**src/rtl/multi_channel_dma.sv**
```systemverilog
// Multi-channel memory-to-memory DMA engine.
// Each channel holds a source, a destination and a word count. A round-robin
// arbiter hands the single memory port to one busy channel at a time, and that
// channel copies one word (read, then write) before the next arbitration.
module multi_channel_dma #(
   parameter int NUM_CH = 2,
   parameter int ADDR_W = 32,
   parameter int DATA_W = 32,
   parameter int LEN_W  = 16
) (
   input  logic                     clk,
   input  logic                     reset,
   input  logic [NUM_CH-1:0]        ch_start,
   input  logic [NUM_CH*ADDR_W-1:0] ch_src,
   input  logic [NUM_CH*ADDR_W-1:0] ch_dst,
   input  logic [NUM_CH*LEN_W-1:0]  ch_len,
   output logic [NUM_CH-1:0]        ch_busy,
   output logic [NUM_CH-1:0]        ch_done,
   output logic                     mem_req,
   output logic                     mem_we,
   output logic [ADDR_W-1:0]        mem_addr,
   output logic [DATA_W-1:0]        mem_wdata,
   input  logic [DATA_W-1:0]        mem_rdata,
   input  logic                     mem_ack
);

   localparam int CH_W = (NUM_CH > 1) ? $clog2(NUM_CH) : 1;

   typedef enum logic [1:0] {ARB, RD, WR} state_t;

   state_t            state;
   // Channel currently owning the port; doubles as the round-robin "last granted" pointer.
   logic [CH_W-1:0]   grant;
   logic [CH_W-1:0]   next_grant;
   logic [CH_W-1:0]   hi_idx;
   logic [CH_W-1:0]   lo_idx;
   logic              hi_found;
   logic              lo_found;

   logic [ADDR_W-1:0] src_q [NUM_CH];
   logic [ADDR_W-1:0] dst_q [NUM_CH];
   logic [LEN_W-1:0]  len_q [NUM_CH];

   // Round-robin pick: first busy channel above the last grant, otherwise the first busy one from 0.
   always_comb begin
      // NOTE: every combinational output gets a default first, so no path can leave it unassigned and infer a latch.
      hi_found = 1'b0;
      lo_found = 1'b0;
      hi_idx   = '0;
      lo_idx   = '0;
      for (int i = 0; i < NUM_CH; i++) begin
         if (ch_busy[i]) begin
            if (!lo_found) begin
               lo_found = 1'b1;
               lo_idx   = CH_W'(i);
            end
            if (!hi_found && (i > int'(grant))) begin
               hi_found = 1'b1;
               hi_idx   = CH_W'(i);
            end
         end
      end
      next_grant = hi_found ? hi_idx : lo_idx;
   end

   // Channel bookkeeping and the ARB/RD/WR sequencer share one block because a WR ack updates the granted channel.
   always_ff @(posedge clk) begin
      if (reset) begin
         state     <= ARB;
         grant     <= CH_W'(NUM_CH - 1);
         ch_busy   <= '0;
         ch_done   <= '0;
         mem_req   <= 1'b0;
         mem_we    <= 1'b0;
         mem_addr  <= '0;
         mem_wdata <= '0;
         // NOTE: the channel register arrays are reset as well, because a reset must leave every channel counter cleared.
         for (int i = 0; i < NUM_CH; i++) begin
            src_q[i] <= '0;
            dst_q[i] <= '0;
            len_q[i] <= '0;
         end
      end else begin
         // NOTE: sequential state uses non-blocking assignments so every register here samples pre-edge values.
         ch_done <= '0;

         // Accept starts on idle channels; a zero-length start completes immediately without touching memory.
         for (int i = 0; i < NUM_CH; i++) begin
            if (ch_start[i] && !ch_busy[i]) begin
               if (ch_len[i*LEN_W +: LEN_W] != '0) begin
                  src_q[i]   <= ch_src[i*ADDR_W +: ADDR_W];
                  dst_q[i]   <= ch_dst[i*ADDR_W +: ADDR_W];
                  len_q[i]   <= ch_len[i*LEN_W +: LEN_W];
                  ch_busy[i] <= 1'b1;
               end else begin
                  ch_done[i] <= 1'b1;
               end
            end
         end

         case (state)
            ARB: begin
               if (|ch_busy) begin
                  grant    <= next_grant;
                  mem_req  <= 1'b1;
                  mem_we   <= 1'b0;
                  mem_addr <= src_q[next_grant];
                  state    <= RD;
               end
            end
            RD: begin
               // mem_wdata is the word buffer: the read word is parked there for the write.
               if (mem_ack) begin
                  mem_wdata <= mem_rdata;
                  mem_we    <= 1'b1;
                  mem_addr  <= dst_q[grant];
                  state     <= WR;
               end
            end
            WR: begin
               if (mem_ack) begin
                  mem_req      <= 1'b0;
                  mem_we       <= 1'b0;
                  src_q[grant] <= src_q[grant] + ADDR_W'(1);
                  dst_q[grant] <= dst_q[grant] + ADDR_W'(1);
                  len_q[grant] <= len_q[grant] - LEN_W'(1);
                  if (len_q[grant] == LEN_W'(1)) begin
                     ch_busy[grant] <= 1'b0;
                     ch_done[grant] <= 1'b1;
                  end
                  state <= ARB;
               end
            end
            default: state <= ARB;
         endcase
      end
   end

endmodule

```
**config.mk**
```make
export PLATFORM = ihp-sg13g2
export DESIGN_NAME = multi_channel_dma
export DESIGN_NICKNAME = d
export VERILOG_FILES = /design/src/rtl/multi_channel_dma.sv
export SDC_FILE = /design/constraint.sdc
export NUM_CORES = 1
export LEC_CHECK = 0
export ABC_AREA = 1
export BUFFER_PORTS_ARGS = -buffer_cell sg13g2_buf_4
export CORE_MARGIN = 20
export CORE_UTILIZATION = 54
export CTS_CLUSTER_DIAMETER = 40
export DETAILED_ROUTE_END_ITERATION = 8
export PLACE_DENSITY_LB_ADDON = 0.15
export SYNTH_ARGS = -nofsm -noshare
export SYNTH_HDL_FRONTEND = slang
export SYNTH_SLANG_ARGS = --single-unit
```
**constraint.sdc**
```tcl
create_clock -name clk -period 3.6 [get_ports clk]
set_input_delay 0.36 -clock clk [delete_from_list [all_inputs] [get_ports clk]]
set_output_delay 0.36 -clock clk [all_outputs]
set_load 0.005 [all_outputs]
```
After elaboration in Yosys (flattened, before gate mapping)
Memories as Yosys holds them, arrays and structs flattened. A register that Yosys moved wholly into a read port is not among the register bits.
Cells that the tools add are included.
Word-level totals
  register bits: 73
  memories kept: 3
  bits in writable memories: 160
  input port bits: 197
  output and inout bits: 70
Memory list
  dst_q: words 2, bits a word 32, rd ports 1, clocked after memory_dff 1, wr ports 3, RTL line 41  | logic [ADDR_W-1:0] dst_q [NUM_CH];
  src_q: words 2, bits a word 32, rd ports 2, clocked after memory_dff 1, wr ports 3, RTL line 40  | logic [ADDR_W-1:0] src_q [NUM_CH];
  len_q: words 2, bits a word 16, rd ports 1, clocked after memory_dff 1, wr ports 3, RTL line 42  | logic [LEN_W-1:0] len_q [NUM_CH];
Cells by class
  magnitude comparators: 3
  bitwise logic cells: 9
  $add $sub $neg: 3
  equality and inequality tests: 6
  reduce and logical (&&, ||, !) cells: 18
  multiplexer cells: 65
Operators with widths (number)
  two-way mux 32 bit: 6
  adder 32 x 1 -> 32 bit (second input constant): 2
  case mux 32 bit (2 select lines): 1
  two-way mux 1 bit: 43
  two-way mux 16 bit: 2
  nonzero test 16 bit: 2
  two-way mux 2 bit: 9
  == test 16 x 1 -> 1 bit (second input constant): 1
  subtractor 16 x 1 -> 16 bit (second input constant): 1
  AND reduction 3 bit: 3
  != test 2 bit (second input constant): 3
  bitwise OR 1 bit: 6
  case mux 2 bit (3 select lines): 1
  AND reduction 2 bit: 2
  AND reduction 4 bit: 1
  nonzero test 2 bit: 2
  logical AND 1 bit: 3
  case mux 1 bit (3 select lines): 1
  nonzero test 3 bit: 1
  bitwise AND 2 bit: 1
  == test 2 x 1 -> 1 bit (second input constant): 1
  == test 2 bit (second input constant): 1
  zero test 1 bit: 2
  zero test 2 bit: 1
  other kinds (8): 8

Longest topological paths before layout
Gate-level depths: netlist of run 1.
  depth in word-level cells: 9
  depth in mapped cells: 23
  mapped depth without buffers: 20

Worst setup path before layout of run 1
Ideal clock, no wire load.
  path kind: register -> register
  from: reg with a tool-made name
  to: mem dst_q[1][31]
  path buffers: 3
  path slack: 730 ps
  cell stages (with the launch flop): 23
  arrival time: 2749 ps
  cells stage by stage: dfrbpq_1 buf_16 buf_16 buf_8 o21ai_1 nand3_1 nor2_2 nand4_1 nor2b_2 nand2_2 nor2b_2 nand4_1 nor3_2 nand4_1 nor3_2 nand4_1 nor3_2 nand2_2 nor2_1 nand3_1 nand2_2 nand2_2 a21oi_2
RTL lines (RTL line)
  to (decl): 41

==> results of run 1 <==
stage by stage:
stage / setup TNS [ps] / utilization / std cells / hold slack [ps] / power (uW)
after global placement: 0 / 0.691 / 2225 / 277 / 4970
after detailed placement: -2510 / 0.691 / 2225 / 280 / 5000
final: 0 / 0.762 / 2343 / 208 / 8390
after CTS: 0 / 0.758 / 2323 / 183 / 8380
after global routing: -45.5 / 0.762 / 2343 / 177 / 8640
after floorplan: 0 / - / 1919 / 266 / 4540
per-layer routing:
| metal | share of wire | global-route usage |
|---|---|---|
| Metal2 | 0.52 | 0.330 |
| Metal4 | 0.054 | 0.00426 |
| Metal3 | 0.43 | 0.201 |
| Metal5 | 0.00027 | 0 |
layout make-up:
type	instances	area, sq um
flip-flops and latches	234	11500
multi-input cells	1147	10400
clock buffers	66	2670
fillers	1948	10200
repair buffers	463	5320
clock inverters	25	178
tie cells	234	1700
inverters	174	953
registers in the layout, summed over array words and instances (netlist names), named ones only:
register   cells
dst_q         64
grant          1
ch_busy        2
mem_addr      32
mem_wdata     32
len_q         32
ch_done        2
src_q         64
mem_we         1
mem_req        1
state          2
repair_timing:
action / CTS / global route
setup endpoints to repair: 24 / 30
pin swaps: 3 / 9
setup buffers: 7 / 20
gates resized for setup: 0 / 1
path summary, 6_finish.rpt:
| path | start | end | depth (start not counted) |
|---|---|---|---|
| worst max-delay path | flip-flop | src_q[1][31]$_DFFE_PP_ | 20 |
| worst max register to register | flip-flop | src_q[1][31]$_DFFE_PP_ | 20 |
| worst min register to register | len_q[0][2]$_DFFE_PP_ | len_q[0][2]$_DFFE_PP_ | 2 |
| worst min-delay path | mem_rdata[28] | mem_wdata[28]$_SDFFE_PP0P_ | 3 |
cell usage after synthesis, drive strengths merged:
library cell | number | share of area
a21o | 3 | 0.0016
nor2b | 23 | 0.0090
or2 | 3 | 0.0011
nand4 | 12 | 0.0055
o21ai | 312 | 0.12
xor2 | 19 | 0.012
buf | 130 | 0.044
inv | 174 | 0.040
tiehi | 1 | 0.00030
nand2b | 16 | 0.0061
nor3 | 13 | 0.0077
a221oi | 2 | 0.0012
xnor2 | 30 | 0.018
nand3 | 23 | 0.0087
nand2 | 303 | 0.093
nor4 | 9 | 0.0041
nor2 | 69 | 0.021
and2 | 4 | 0.0015
dfrbpq | 234 | 0.48
a21oi | 170 | 0.065
a22oi | 136 | 0.062
report_power, final:
part	switching, uW	total (uW)	internal (uW)
sequential	89.3	3910	3820
combinational	671	1110	438
clock	993	3370	2380
cells by family after synthesis:
group / after synthesis / synth area share
other: 1 / 0.000304
buffers and inverters: 304 / 0.0842
AND/OR/NAND/NOR: 475 / 0.158
AO/OA/AOI/OAI: 623 / 0.248
flip-flops: 234 / 0.480
XOR/XNOR: 49 / 0.0298
critical path: cells and delay by family (launching register included):
kind | cells | cell delay [ps]
simple gates | 14 | 2270
flops | 1 | 250
buf+inv | 4 | 500
compound gates | 2 | 230
==> flow_summary.toml, run 1 <==
[status]
status = "finished, final reports clean"

[layout]
num_antenna_cells = 0
final_area_sq_um = 32700
final_cell_mix = "o21ai_1 (312), nand2_1 (297), buf_4 (267), dfrbpq_1 (234), tiehi (234)"
area_growth_pct = 36.8
drive_above_1_share = 0.162
nets = 2505
final_common_cell = "o21ai_1"

[sta]
final.setup.worst_slack_ps = 231
fanout_violations = 0
worstMarginPinSlew_ps = 526
fin_crit_ps = 3370
slew_headroom = 0.790
setup_violations = 0
skew_ps = 8.28
finalMaxSlewViolations = 0
final.period_utilization = 0.936
hold_viol = 0
fmax_ghz = 0.297

[detailed_routing]
viasPerCell = 5.94
wl_per_cell_um = 27.1
drt-pass1-iter-count = 5
drc = 0
wl_metal2_um = 32700
wl_metal3_um = 27300
drt-total-wl_um = 63400
vias = 13900
ant_nets = 0
wl_metal4_um = 3440
drtIter0Drc = 1090

[clock_network]
ctsHoldBuffers = 0
path_clk_slew_ps = 20
cts_buffers = 54
cts_max_path_buffers = 3
cts_tree = "built"
htreeDepth = 3
clockRootBuffer = "buf_8"
clk_latency_ps = 320
cts_sinks = 234

[setup_path]
crit_path_end_kind = "flip-flop"
rrSetupSlack_ps = 230
crit_required_ps = 3780
crit_path_max_fanout = 8
cpMaxStageDelayCell = "dfrbpq_1"
path_class = "flip-flop to flip-flop"
arrival_ps = 3550
path_cells = "buf_2, buf_2, o21ai_1, nor3_2, nand4_1, nor3_2, nand4_1, buf_2, nor3_2, nand4_1, nor3_2, nand4_1, nor3_2, nand3_1, buf_4, nor3_2, nand2_1, nand2_1, nand3_1, a21oi_1"
max_stage_delay_ps = 250
crit_top_cell = "nor3_2"
cp-start-kind = "flip-flop"

[synthesis]
yosysWarnings = 1
yosysSeqAreaShare = 0.480
syn_area_sq_um = 23900
ys_seq_elements = 234
avgSynthCellArea_sq_um = 14.2
synth_cell_types = 31
synthCells = 1686

[global_routing]
track_usage = 0.130
grt_pass1_vias = 13600
grt-ovfl-total = 0
antenna_found_initial = 0
grt_pass1_wl_um = 95300
grt_max_degree = 9

[placement]
place_congestion = 0.554
dp_hpwl_um = 50100
portBuffers = 266
preCtsSetupSlack_ps = -203
dpl_cell_area_sq_um = 29600

[floorplan]
die_w_um = 250
tapCellCount = 0
die_h_um = 250
coreArea_sq_um = 42900
initial_core_util = 0.557
dieArea_sq_um = 62700
core.rowCount = 54
io_pins = 267

[power]
irDropWorstVdd_mv = 6.89
cellPowerDensity_nw_per_um2 = 257
p_leak_uw = 0.872

[job]
maxCapViolations = 0

[min_path]
min_path_type = "primary input to flip-flop"
Note: power is estimated with default switching activity, not from simulation.
==> inputs of run 2 (changes only) <==
==> constraint.sdc (replaced) <==
create_clock -name clk -period 3.2 [get_ports clk]
set_input_delay 0.32 -clock clk [delete_from_list [all_inputs] [get_ports clk]]
set_output_delay 0.32 -clock clk [all_outputs]
set_load 0.005 [all_outputs]
==> run 2 against run 1 <==
Sequential cell count unchanged; cell count grew 0.68%; non-clock buffer count is 10 higher; die area unchanged; clock-buffer cell count increased by 7; via count fell by 0.63%; critical endpoint unchanged.
==> flow_summary.toml, run 2 (same netlist as run 1, synthesis figures left out) <==
[status]
status = "finished, final reports clean"

[setup_path]
crit_path_end_kind = "flip-flop"
max_stage_delay_ps = 210
cp-start-kind = "flip-flop"
path_cells = "buf_4, inv_4, nand2_1, nand2_1, nand2_2, nor3_2, nand4_1, nor3_2, nand4_1, buf_2, nor3_2, nand4_1, buf_2, nor3_2, nand4_1, nor3_2, nand3_1, buf_4, nor3_2, nand2_2, nand2_1, nand3_1, a21oi_1"
rr_worst_depth = 23
endpoint = "src_q[1][31]$_DFFE_PP_"
cpMaxStageDelayCell = "dfrbpq_2"
rrSetupSlack_ps = 140
arrival_ps = 3260
crit_top_cell = "nor3_2"
path_class = "flip-flop to flip-flop"
crit_required_ps = 3400
crit_path_max_fanout = 7
rr_endpoint = "src_q[1][31]$_DFFE_PP_"

[sta]
finalMaxSlewViolations = 0
fin_crit_ps = 3060
finalSetupTns_ps = 0
setup_violations = 0
rsz0062_at_grt = "true"
final.setup.worst_slack_ps = 138
final.period_utilization = 0.957
hold_viol = 0
slew_headroom = 0.807
fanout_violations = 0
skew_ps = 11.0
fmax_ghz = 0.327
worstMarginPinSlew_ps = 484

[floorplan]
die_w_um = 250
tapCellCount = 0
coreArea_sq_um = 42900
dieArea_sq_um = 62700
initial_core_util = 0.557
io_pins = 267
core.rowCount = 54
die_h_um = 250

[clock_network]
clockRootBuffer = "buf_8"
cts_buffers = 58
path_clk_slew_ps = 20
cts_sinks = 234
clk_latency_ps = 330
ctsHoldBuffers = 0
htreeDepth = 3
cts_max_path_buffers = 3
cts_tree = "built"

[layout]
area_growth_pct = 38.3
largestRegisters = "dst_q x64, src_q x64"
num_antenna_cells = 0
final_cell_mix = "o21ai_1 (312), nand2_1 (295), buf_4 (271), tiehi (234), dfrbpq_1 (233)"
drive_above_1_share = 0.164
nets = 2519
final_core_util = 0.770
final_common_cell = "o21ai_1"
fillCellCount = 1852

[placement]
preCtsSetupSlack_ps = -226
place_congestion = 0.554
portBuffers = 266
dp_hpwl_um = 49200

[detailed_routing]
drc = 0
drtIter0Drc = 889
drt-pass1-iter-count = 4
ant_nets = 0
viasPerCell = 5.86
vias = 13800
drt-total-wl_um = 62900
wl_per_cell_um = 26.7

[global_routing]
antenna_found_initial = 0
track_usage = 0.129
grt_max_degree = 9
grt_use_metal3 = 0.204
grt_pass1_vias = 13500
grt_util_metal2 = 0.319
metal4_usage = 0.00454
busiest_layer = "Metal2"
grt_pass1_wl_um = 93800
grt-ovfl-total = 0

[min_path]
min_from = "mem_rdata[28]"
min_path_type = "primary input to flip-flop"

[job]
maxCapViolations = 0

[power]
irDropWorstVdd_mv = 8.66
cellPowerDensity_nw_per_um2 = 295
p_leak_uw = 0.872
run 2: worst min-delay path by stage:
stage | to | slack (ps) | cells after the start
after floorplan | len_q[0][2]$_DFFE_PP_ | 270 | 2
after global placement | len_q[0][4]$_DFFE_PP_ | 280 | 2
after detailed placement | len_q[0][12]$_DFFE_PP_ | 280 | 2
after CTS | mem_wdata[28]$_SDFFE_PP0P_ | 120 | 3
after global routing | mem_wdata[17]$_SDFFE_PP0P_ | 120 | 3
final | mem_wdata[28]$_SDFFE_PP0P_ | 150 | 3
run 2: per-layer routing:
layer,vias to the layer above,routed length [um]
Metal4,2,3310
Metal5,-,0
Metal1,6971,-
Metal3,521,27400
Metal2,6330,32200
run 2: cell type report:
type                    instances  area (sq um)  area share
clock buffers                  73          2940      0.0890
clock inverters                24           154     0.00467
inverters                     174           953      0.0288
multi-input cells            1147         10400       0.316
flip-flops and latches        234         11500       0.347
tie cells                     234          1700      0.0514
repair buffers                473          5420       0.164
run 2: worst max-delay path: cells and delay by family (launching register included):
kind | cells | cell delay, ps
AOI/OAI and AO/OA | 1 | 70
buffers and inverters | 5 | 500
DFF | 1 | 210
and+or+nand+nor | 17 | 2140
run 2: stage by stage:
stage,instance area [sq um],std cells,total power [uW],hold WS [ps]
CTS,32900,2338,9730,125
global route,33100,2359,10000,115
finish,33100,2359,9750,154
floorplan,25600,1919,5100,266
detailed placement,29700,2230,5630,279
global placement,29700,2230,5590,276
run 2: timing repair:
action / in CTS / in global routing
pin swaps: 6 / 15
setup endpoints to repair: 24 / 30
setup buffers: 11 / 21
gates cloned: 0 / 0
gates resized for setup: 0 / 8
run 2: power breakdown:
part / switching (uW) / internal (uW)
Combinational: 749 / 497
Clock: 1170 / 2940
Sequential: 101 / 4300
Total: 2020 / 7730
==> inputs of run 3 (changes only) <==
--- a/config.mk
+++ b/config.mk
@@ -9,7 +9,6 @@
 export BUFFER_PORTS_ARGS = -buffer_cell sg13g2_buf_4
 export CORE_MARGIN = 20
 export CORE_UTILIZATION = 54
-export CTS_CLUSTER_DIAMETER = 40
 export DETAILED_ROUTE_END_ITERATION = 8
 export PLACE_DENSITY_LB_ADDON = 0.15
 export SYNTH_ARGS = -nofsm -noshare
==> constraint.sdc (replaced) <==
create_clock -name clk -period 3.2 [get_ports clk]
set_input_delay 0.16 -clock clk [delete_from_list [all_inputs] [get_ports clk]]
set_output_delay 0.16 -clock clk [all_outputs]
set_load 0.005 [all_outputs]
==> run 3 against run 2 <==
Global-route usage decreased by 0.24 points; cell count decreased by 2.5%; design area decreased by 4.3%; core utilization decreased by 3.3 points; worst hold slack got worse by 120 ps; clock power decreased by 37%; sequential power about the same; non-clock buffer count decreased by 4; first-iteration DRC count decreased by 1.7%; routed wire length decreased by 2.3%; register-to-register slack about the same.
==> flow_summary.toml, run 3 (same netlist as run 1, synthesis figures left out) <==
[status]
status = "finished, final reports clean"

[floorplan]
dieArea_sq_um = 62700
die_h_um = 250
die_w_um = 250
initial_core_util = 0.557
coreArea_sq_um = 42900
core.rowCount = 54
tapCellCount = 0
io_pins = 267

[setup_path]
cpMaxStageDelayCell = "nand4_1"
rr_endpoint = "dst_q[0][31]$_DFFE_PP_"
path_cells = "buf_4, buf_2, buf_1, nand2_1, o21ai_1, nand4_1, nor2b_2, nand2_2, nor2b_2, nand4_1, buf_2, nor3_2, nand4_1, buf_4, nor3_2, nand4_1, buf_2, nor3_2, nand2_2, nor2_1, nand3_1, nand2_2, nand2_2, a21oi_2"
arrival_ps = 3220
crit_required_ps = 3370
path_class = "flip-flop to flip-flop"
crit_path_max_fanout = 8
max_stage_delay_ps = 230
crit_path_end_kind = "flip-flop"
rrSetupSlack_ps = 150
cp-start-kind = "flip-flop"
rr_worst_depth = 24

[power]
power_uw = 8210
irDropWorstVdd_mv = 5.55
p_leak_uw = 0.913
cellPowerDensity_nw_per_um2 = 260

[global_routing]
grt_pass1_wl_um = 91900
grt_pass1_vias = 13200
antenna_found_initial = 0
track_usage = 0.126
grt-ovfl-total = 0
grt_max_degree = 9

[layout]
final_common_cell = "o21ai_1"
fillCellCount = 2020
nets = 2496
drive_above_1_share = 0.150
final_cell_mix = "o21ai_1 (312), nand2_1 (295), buf_4 (269), tiehi (234), dfrbpq_1 (233)"
num_antenna_cells = 0
area_growth_pct = 32.3
largestRegisters = "dst_q x64, src_q x64"
final_cells = 2300
final_core_util = 0.737

[clock_network]
clk_latency_ps = 290
cts_buffers = 39
cts_max_path_buffers = 3
htreeDepth = 3
path_clk_slew_ps = 30
cts_tree = "built"
cts_sinks = 234
clockRootBuffer = "buf_8"
ctsHoldBuffers = 0

[placement]
place_congestion = 0.555
portBuffers = 266
placedCellCount = 2231
dp_hpwl_um = 49600

[sta]
finalMaxSlewViolations = 0
fanout_violations = 0
hold_viol = 0
worstMarginPinSlew_ps = 451
setup_violations = 0
final.period_utilization = 0.954
fmax_ghz = 0.328
slew_headroom = 0.820
skew_ps = 10.0
fin_crit_ps = 3050

[detailed_routing]
viasPerCell = 5.90
drt-pass1-iter-count = 5
vias = 13600
wl_per_cell_um = 26.7
drc = 0
ant_nets = 0
drtIter0Drc = 874
drt-total-wl_um = 61500

[min_path]
min_from = "mem_rdata[16]"
min_path_cells = 3
min_to = "mem_wdata[16]$_SDFFE_PP0P_"
min_path_type = "primary input to flip-flop"

[job]
maxCapViolations = 0
## run 3: layout make-up
| class | instances | area [sq um] | area share |
|---|---|---|---|
| clock buffer | 42 | 1710 | 0.0540 |
| inverter | 174 | 953 | 0.0301 |
| multi-input combinational | 1147 | 10400 | 0.330 |
| sequential | 234 | 11500 | 0.363 |
| tie | 234 | 1700 | 0.0537 |
| timing repair buffer | 469 | 5370 | 0.170 |
## run 3: worst max path at each step
stage / startpoint / endpoint / slack, ps / depth (start not counted)
global placement: flip-flop / src_q[1][31]$_DFFE_PP_ / -50 / 19
finish: flip-flop / dst_q[0][31]$_DFFE_PP_ / 150 / 24
global route: flip-flop / dst_q[1][31]$_DFFE_PP_ / -20 / 24
CTS: flip-flop / src_q[1][31]$_DFFE_PP_ / 4 / 21
detailed placement: flip-flop / src_q[1][31]$_DFFE_PP_ / -270 / 19
floorplan: flip-flop / dst_q[1][31]$_DFFE_PP_ / 330 / 22
## run 3: critical path: cells and delay by family (launching register included)
| family | cells | cell delay [ps] |
|---|---|---|
| AO/OA/AOI/OAI | 2 | 170 |
| flip-flops | 1 | 220 |
| AND/OR/NAND/NOR | 16 | 1780 |
| buffers and inverters | 6 | 760 |
## run 3: power breakdown
group          switching, uW  total, uW  internal (uW)
Combinational            740       1240            495
Clock                    879       2580           1700
Sequential              99.6       4400           4300
Total                   1720       8210           6490
## run 3: per-layer routing
metal / track usage / wire (um) / share of wire
Metal5: 0 / 12 / 0.00020
Metal4: 0.00321 / 2890 / 0.047
Metal3: 0.202 / 27300 / 0.44
Metal2: 0.311 / 31200 / 0.51
## run 3: through the flow
stage                     setup WS (ps)  setup TNS, ps  hold WS [ps]  cell area, sq um
final                               148              0          32.9             31600
after detailed placement           -270          -3610           280             29700
after floorplan                     330              0           259             25600
after global routing              -23.1          -55.3        0.0763             31600
after CTS                          4.10              0          4.21             31500
after global placement            -52.3          -97.5           276             29700
## run 3: timing repair
item	CTS	global route
setup endpoints to repair	28	32
pin swaps	7	14
gates resized for setup	0	5
setup buffers	8	19
